File: config.mk
export PLATFORM = ihp-sg13g2
export DESIGN_NAME = mem_stage
export DESIGN_NICKNAME = d
export VERILOG_FILES = /design/src/rtl/mem_stage_pkg.sv /design/src/rtl/mem_stage_data_mem.sv /design/src/rtl/mem_stage.sv
export SDC_FILE = /design/constraint.sdc
export NUM_CORES = 2
export LEC_CHECK = 0
export BUFFER_PORTS_ARGS = -buffer_cell sg13g2_buf_2
export CAP_MARGIN = 15
export CORE_ASPECT_RATIO = 1.4
export CORE_MARGIN = 20
export CORE_UTILIZATION = 30
export CTS_CLUSTER_DIAMETER = 40
export DETAILED_ROUTE_END_ITERATION = 10
export GPL_TIMING_DRIVEN = 0
export HOLD_SLACK_MARGIN = 0.05
export PLACE_DENSITY = 0.41
export SLEW_MARGIN = 25
export SYNTH_ARGS = -nofsm -noshare
export SYNTH_HDL_FRONTEND = slang
export SYNTH_SLANG_ARGS = --single-unit
File: constraint.sdc
create_clock -name clk -period 2 [get_ports clk]
set_clock_uncertainty 0.15 [all_clocks]
set_input_delay 0 -clock clk [delete_from_list [all_inputs] [get_ports clk]]
set_output_delay 0 -clock clk [all_outputs]
set_load 0.05 [all_outputs]
File: src/rtl/mem_stage_pkg.sv
// Shared definitions for the memory-access stage: default widths, the RET
// redirect state encoding and the writeback-source encoding.
package mem_stage_pkg;

   localparam int DATA_W_DEF = 8;
   localparam int ADDR_W_DEF = 8;

   typedef enum logic [1:0] {
      RET_IDLE     = 2'b00,
      RET_REDIRECT = 2'b01,
      RET_DRAIN    = 2'b10
   } ret_state_t;

   typedef enum logic [1:0] {
      WB_SEL_ALU = 2'b00,
      WB_SEL_MEM = 2'b01,
      WB_SEL_IO  = 2'b10
   } wb_sel_t;

   // A load beats an IN when a malformed instruction asserts both.
   function automatic wb_sel_t wb_select(input logic mem_to_reg, input logic io_read);
      if (mem_to_reg) return WB_SEL_MEM;
      if (io_read) return WB_SEL_IO;
      return WB_SEL_ALU;
   endfunction

endpackage

File: src/rtl/mem_stage_data_mem.sv
// Data/stack memory: synchronous write, combinational read, no reset so the
// contents survive a pipeline reset.
module mem_stage_data_mem
   import mem_stage_pkg::*;
#(
   parameter int ADDR_W = ADDR_W_DEF,
   parameter int DATA_W = DATA_W_DEF
) (
   input  logic              clk,
   input  logic              we,
   input  logic [ADDR_W-1:0] addr,
   input  logic [DATA_W-1:0] wdata,
   output logic [DATA_W-1:0] rdata
);

   logic [DATA_W-1:0] mem [0:(1 << ADDR_W) - 1];

   always_ff @(posedge clk) begin
      if (we) mem[addr] <= wdata;
   end

   assign rdata = mem[addr];

endmodule

File: src/rtl/mem_stage.sv
// Memory-access stage: owns data memory and the I/O ports, selects the
// writeback value, registers MEM/WB and turns a RET into a one-cycle redirect.
module mem_stage
   import mem_stage_pkg::*;
#(
   parameter int ADDR_W = ADDR_W_DEF,
   parameter int DATA_W = DATA_W_DEF
) (
   input  logic              clk,
   input  logic              rst,
   input  logic              stall_in,
   input  logic              wb_reg_write_in,
   input  logic              mem_write_in,
   input  logic              mem_to_reg_in,
   input  logic              io_read_in,
   input  logic              io_write_in,
   input  logic              sp_update_in,
   input  logic              update_flags_in,
   input  logic              is_ret_in,
   input  logic [DATA_W-1:0] alu_result_in,
   input  logic [DATA_W-1:0] store_data_in,
   input  logic [DATA_W-1:0] extra_data_in,
   input  logic [1:0]        write_addr_in,
   input  logic [1:0]        sp_addr_in,
   input  logic [3:0]        flags_in,
   input  logic [DATA_W-1:0] in_port,
   output logic [DATA_W-1:0] out_port,
   output logic              wb_reg_write_out,
   output logic              update_flags_out,
   output logic              sp_update_out,
   output logic [DATA_W-1:0] wb_data_out,
   output logic [DATA_W-1:0] sp_data_out,
   output logic [1:0]        write_addr_out,
   output logic [1:0]        sp_addr_out,
   output logic [3:0]        flags_out,
   output logic              pc_load,
   output logic [DATA_W-1:0] pc_target,
   output logic              flush_out
);

   ret_state_t        state;
   ret_state_t        next_state;
   wb_sel_t           wb_sel;
   logic              drain;
   logic              ret_fire;
   logic              mem_we;
   logic              out_we;
   logic [ADDR_W-1:0] addr;
   logic [DATA_W-1:0] rd_data;
   logic [DATA_W-1:0] in_meta;
   logic [DATA_W-1:0] in_sync;
   logic [DATA_W-1:0] wb_data_next;

   assign addr   = alu_result_in[ADDR_W-1:0];
   assign mem_we = mem_write_in & ~stall_in & ~drain;
   assign out_we = io_write_in & ~stall_in & ~drain;
   assign wb_sel = wb_select(mem_to_reg_in, io_read_in);

   mem_stage_data_mem #(
      .ADDR_W(ADDR_W),
      .DATA_W(DATA_W)
   ) u_data_mem (
      .clk  (clk),
      .we   (mem_we),
      .addr (addr),
      .wdata(store_data_in),
      .rdata(rd_data)
   );

   // The input port is asynchronous to the core, so it crosses two flops
   // before any IN may observe it.
   always_ff @(posedge clk or negedge rst) begin
      if (!rst) begin
         in_meta <= '0;
         in_sync <= '0;
      end else begin
         in_meta <= in_port;
         in_sync <= in_meta;
      end
   end

   always_comb begin
      wb_data_next = alu_result_in;
      unique case (wb_sel)
         WB_SEL_MEM: wb_data_next = rd_data;
         WB_SEL_IO:  wb_data_next = in_sync;
         default:    wb_data_next = alu_result_in;
      endcase
   end

   always_ff @(posedge clk or negedge rst) begin
      if (!rst) state <= RET_IDLE;
      else      state <= next_state;
   end

   // REDIRECT ignores stall so the pulse is never stretched; DRAIN waits for
   // the wrong-path instruction to actually leave the slot before re-arming.
   always_comb begin
      next_state = state;
      pc_load    = 1'b0;
      flush_out  = 1'b0;
      drain      = 1'b0;
      ret_fire   = 1'b0;
      unique case (state)
         RET_IDLE: begin
            if (is_ret_in & mem_to_reg_in & ~stall_in) begin
               ret_fire   = 1'b1;
               next_state = RET_REDIRECT;
            end
         end
         RET_REDIRECT: begin
            pc_load    = 1'b1;
            flush_out  = 1'b1;
            next_state = RET_DRAIN;
         end
         RET_DRAIN: begin
            drain = 1'b1;
            if (!stall_in) next_state = RET_IDLE;
         end
         default: next_state = RET_IDLE;
      endcase
   end

   always_ff @(posedge clk or negedge rst) begin
      if (!rst) begin
         pc_target <= '0;
      end else if (ret_fire) begin
         pc_target <= rd_data;
      end
   end

   always_ff @(posedge clk or negedge rst) begin
      if (!rst) begin
         out_port <= '0;
      end else if (out_we) begin
         out_port <= store_data_in;
      end
   end

   // MEM/WB boundary; the instruction sitting in the drain slot keeps its
   // data fields but loses every architectural side effect.
   always_ff @(posedge clk or negedge rst) begin
      if (!rst) begin
         wb_reg_write_out <= 1'b0;
         update_flags_out <= 1'b0;
         sp_update_out    <= 1'b0;
         wb_data_out      <= '0;
         sp_data_out      <= '0;
         write_addr_out   <= '0;
         sp_addr_out      <= '0;
         flags_out        <= '0;
      end else if (!stall_in) begin
         wb_reg_write_out <= wb_reg_write_in & ~drain;
         update_flags_out <= update_flags_in & ~drain;
         sp_update_out    <= sp_update_in & ~drain;
         wb_data_out      <= wb_data_next;
         sp_data_out      <= extra_data_in;
         write_addr_out   <= write_addr_in;
         sp_addr_out      <= sp_addr_in;
         flags_out        <= flags_in;
      end
   end

endmodule

==> results.md <==
* Average vias per placed instance at 6.94
* FF+latch count, synth at 2109
* Die width at 700 um
* CTS clk-pin slew, worst paths at 20 ps
* Setup ws final at -898 ps
* CTS Buffer Depth at 4
* GRT Residual Overflow at 0
* Placed Instance Area at 204000 um2
* Vias in the first global route at 72400
* Ys Warns at 1
* Skew-Pair Late Insertion Delay at 530 ps
* Cell Area, Synth at 183000 um2
* Row count at 243
* Critical path peak fanout at 8
* Worst r2r dst: wb_data_out[5]
* Syn_area_per_cell at 26.6 um2
* Final WL at 885 mm
* Max-fanout violation count at 17
* I/O Buffers at 76
* Slew headroom at 61.7%
* Critical Path Sink Type: flop
* Final ANT Viol Nets at 0
* Hold path cells at 0
* Gr usage total at 16.4%
* Final period utilization at 145%
* Reg-to-reg setup timing slack at -760 ps
* Endpoints failing setup at 1375
* Top Ports at 96
* Initial Util at 30.2%
* Hold endpoint: in_sync[2]
* R2R Path Start: u_data_mem.mem[45][5]
* CTS tree: built
* Largest net degree at the start of global routing at 17
* DIE AREA at 675000 um2
* P_leak at 24400 nW
* Worst Reg2Reg Path Length in Cells at 9
* P&R area growth vs syn at 37.2%
* Detailed-route via count at 76600
* Dominant synthesized flop cell: dfrbpq_1
* RSZ-0062 raised after global routing: yes
* Status: complete, but fails checks
* Wire per inst at 80.2 um
* Pwr/cell area at 548 nW/um2
* Taps Inserted at 0
* Layout cell share with drive strength beyond 1 at 18.3%
* H-tree depth at 7
* Final nets at 10700
* Pwr Total at 0.138 W
* Violated checks: fanout limit, setup timing
* Antenna violations before repair at 111
* Worst hold margin at 48.3 ps
* Total CTS buffers at 587
* Crit path launch type: input pin
* Die height at 964 um
* Slew Limit Fails at 0
* TNS Setup at -182580 ps
* Drt first pass iters at 5
* DRC Markers at 0
* Worst slew pin tran at 961 ps
* Gpl congestion at 0.609
* Maximum vdd drop at 40.5 mV
* Post-DP HPWL at 711 mm
* Core footprint at 606000 um2
* F_max at 345 MHz
* Netlist cell types at 38
* First-pass GRT wire length at 1070 mm
* Design area at 251000 um2
* Crit path required time at 2250 ps
* Register area share after synthesis at 56.5%
* DRT iter0 DRCs at 9633
* Final worst path period need at 2900 ps
* Crit path DAT at 3140 ps
* Root buffer cell: buf_16
* Post-synthesis cell count at 6891
* Clock Sinks at 2109
* Hold Crit Start: in_meta[2]
* Final hold vios at 0
* Kind of critical path: in2reg
* Maxcap violations at 0
* Worst min path class: reg2reg
==> worst max-delay path: stages <==
cell      delay [ps]
buf_16            70
inv_2             30
buf_8             70
buf_4            210
buf_4            230
buf_2            290
buf_8            180
buf_4            270
buf_4            200
buf_1            230
nor2_1           210
a221oi_1         280
nand4_1          400
nor4_2           230
buf_8            140
a221oi_1          70
==> area by class of cell <==
class                   instances  area, um2
clock inverters               220       1500
inverters                      12       70.8
plain buffers                 839      14600
diodes                         59        321
fillers                     34900     355000
clock buffers                 701      30800
multi-input cells            3925      67800
flip-flops and latches       2109     103000
repair buffers               1124      17900
tie cells                    2048      14900
==> cells by family after synthesis <==
group	after synthesis	share of synthesized area [%]
muxes	2558	29.8
DFF	2109	56.5
and+or+nand+nor	866	4.10
buffers and inverters	856	6.76
AOI/OAI and AO/OA	501	2.86
other	1	0.00397
==> worst max path at each step <==
| stage | start | endpoint | slack (ps) | depth (start not counted) |
|---|---|---|---|---|
| final | alu_result_in[3] | wb_data_out[5] | -900 | 16 |
| after global routing | u_data_mem.mem[47][5] | wb_data_out[5] | -760 | 9 |
| after CTS | u_data_mem.mem[45][5] | wb_data_out[5] | -840 | 9 |
| after detailed placement | alu_result_in[1] | wb_data_out[5] | -3820 | 18 |
| after global placement | alu_result_in[1] | wb_data_out[0] | -2220 | 10 |
| after floorplan | alu_result_in[0] | wb_data_out[0] | 490 | 10 |
==> routing by layer <==
| metal | part of all wire (%) | up-vias | GRT usage, % | wire length (um) |
|---|---|---|---|---|
| Metal1 | - | 33200 | - | - |
| Metal2 | 46 | 38500 | 37.7 | 408000 |
| Metal3 | 41 | 4582 | 24.7 | 366000 |
| Metal4 | 11 | 410 | 4.04 | 100000 |
| Metal5 | 1.3 | - | 0.537 | 11500 |
==> per-stage QoR <==
step | worst slack (ps) | util [%] | std cells
after global routing | -763 | 41.4 | 11000
after floorplan | 487 | - | 8938
final | -898 | 41.5 | 11000
after CTS | -844 | 40.8 | 10800
after detailed placement | -3820 | 33.7 | 9588
after global placement | -2220 | 32.8 | 9014
==> layout by cell type (no fill, tap or decap), drive strengths merged <==
cell	instances
tiehi	2048
and2	36
o21ai	209
mux2	2148
or3	1
a21oi	52
mux4	410
nand3b	2
a221oi	65
buf	2525
nand3	105
or4	6
antennanp	59
nand4	34
and3	11
a22oi	164
nor2	209
nor3	11
inv	232
and4	10
nor4	16
nand2	194
dfrbpq	2109
a21o	11
dlygate4sd3	139
or2	6
nor2b	16
nand2b	209
==> flip-flops by register name, summed over array words and instances (netlist names) <==
register and flops:
wb_reg_write_out 1, wb_data_out 8, u_data_mem.mem 2048, sp_data_out 8, in_sync 8, sp_addr_out 2, pc_target 8, out_port 8
state 2, in_meta 8, sp_update_out 1, update_flags_out 1, flags_out 4, write_addr_out 2
==> Yosys cell counts (7+ instances only) <==
library cell / count / area share (%)
nor2b_1: 12 / 0.059
nand3_1: 105 / 0.52
dfrbpq_1: 2109 / 56
a221oi_1: 65 / 0.52
mux2_1: 2148 / 21
nand4_1: 34 / 0.20
inv_1: 9 / 0.027
nor4_1: 9 / 0.054
nand2b_1: 209 / 1.0
and3_1: 11 / 0.076
o21ai_1: 209 / 1.0
buf_16: 41 / 1.0
nor3_1: 8 / 0.040
and4_1: 10 / 0.079
a21oi_1: 51 / 0.25
mux4_1: 410 / 8.5
buf_8: 176 / 2.3
nor2_1: 203 / 0.80
buf_1: 283 / 1.1
buf_2: 140 / 0.69
nand2_1: 192 / 0.76
a22oi_1: 164 / 0.97
a21o_1: 11 / 0.076
and2_1: 35 / 0.17
buf_4: 204 / 1.6
nor4_2: 7 / 0.083
==> where the power goes <==
group          total, W  switching [W]  internal (W)
clock network    0.0694         0.0197        0.0496
logic           0.00899        0.00549       0.00350
registers        0.0592       0.000429        0.0587
total             0.138         0.0256         0.112
==> repair_timing <==
item	in CTS	in global routing
resized for setup	676	255
pin swaps	127	92
hold endpoints to repair	323	7
endpoints found under the setup margin	1930	1350
setup buffers	212	160
hold buffers	132	7
(Power assumes the default switching activity.)
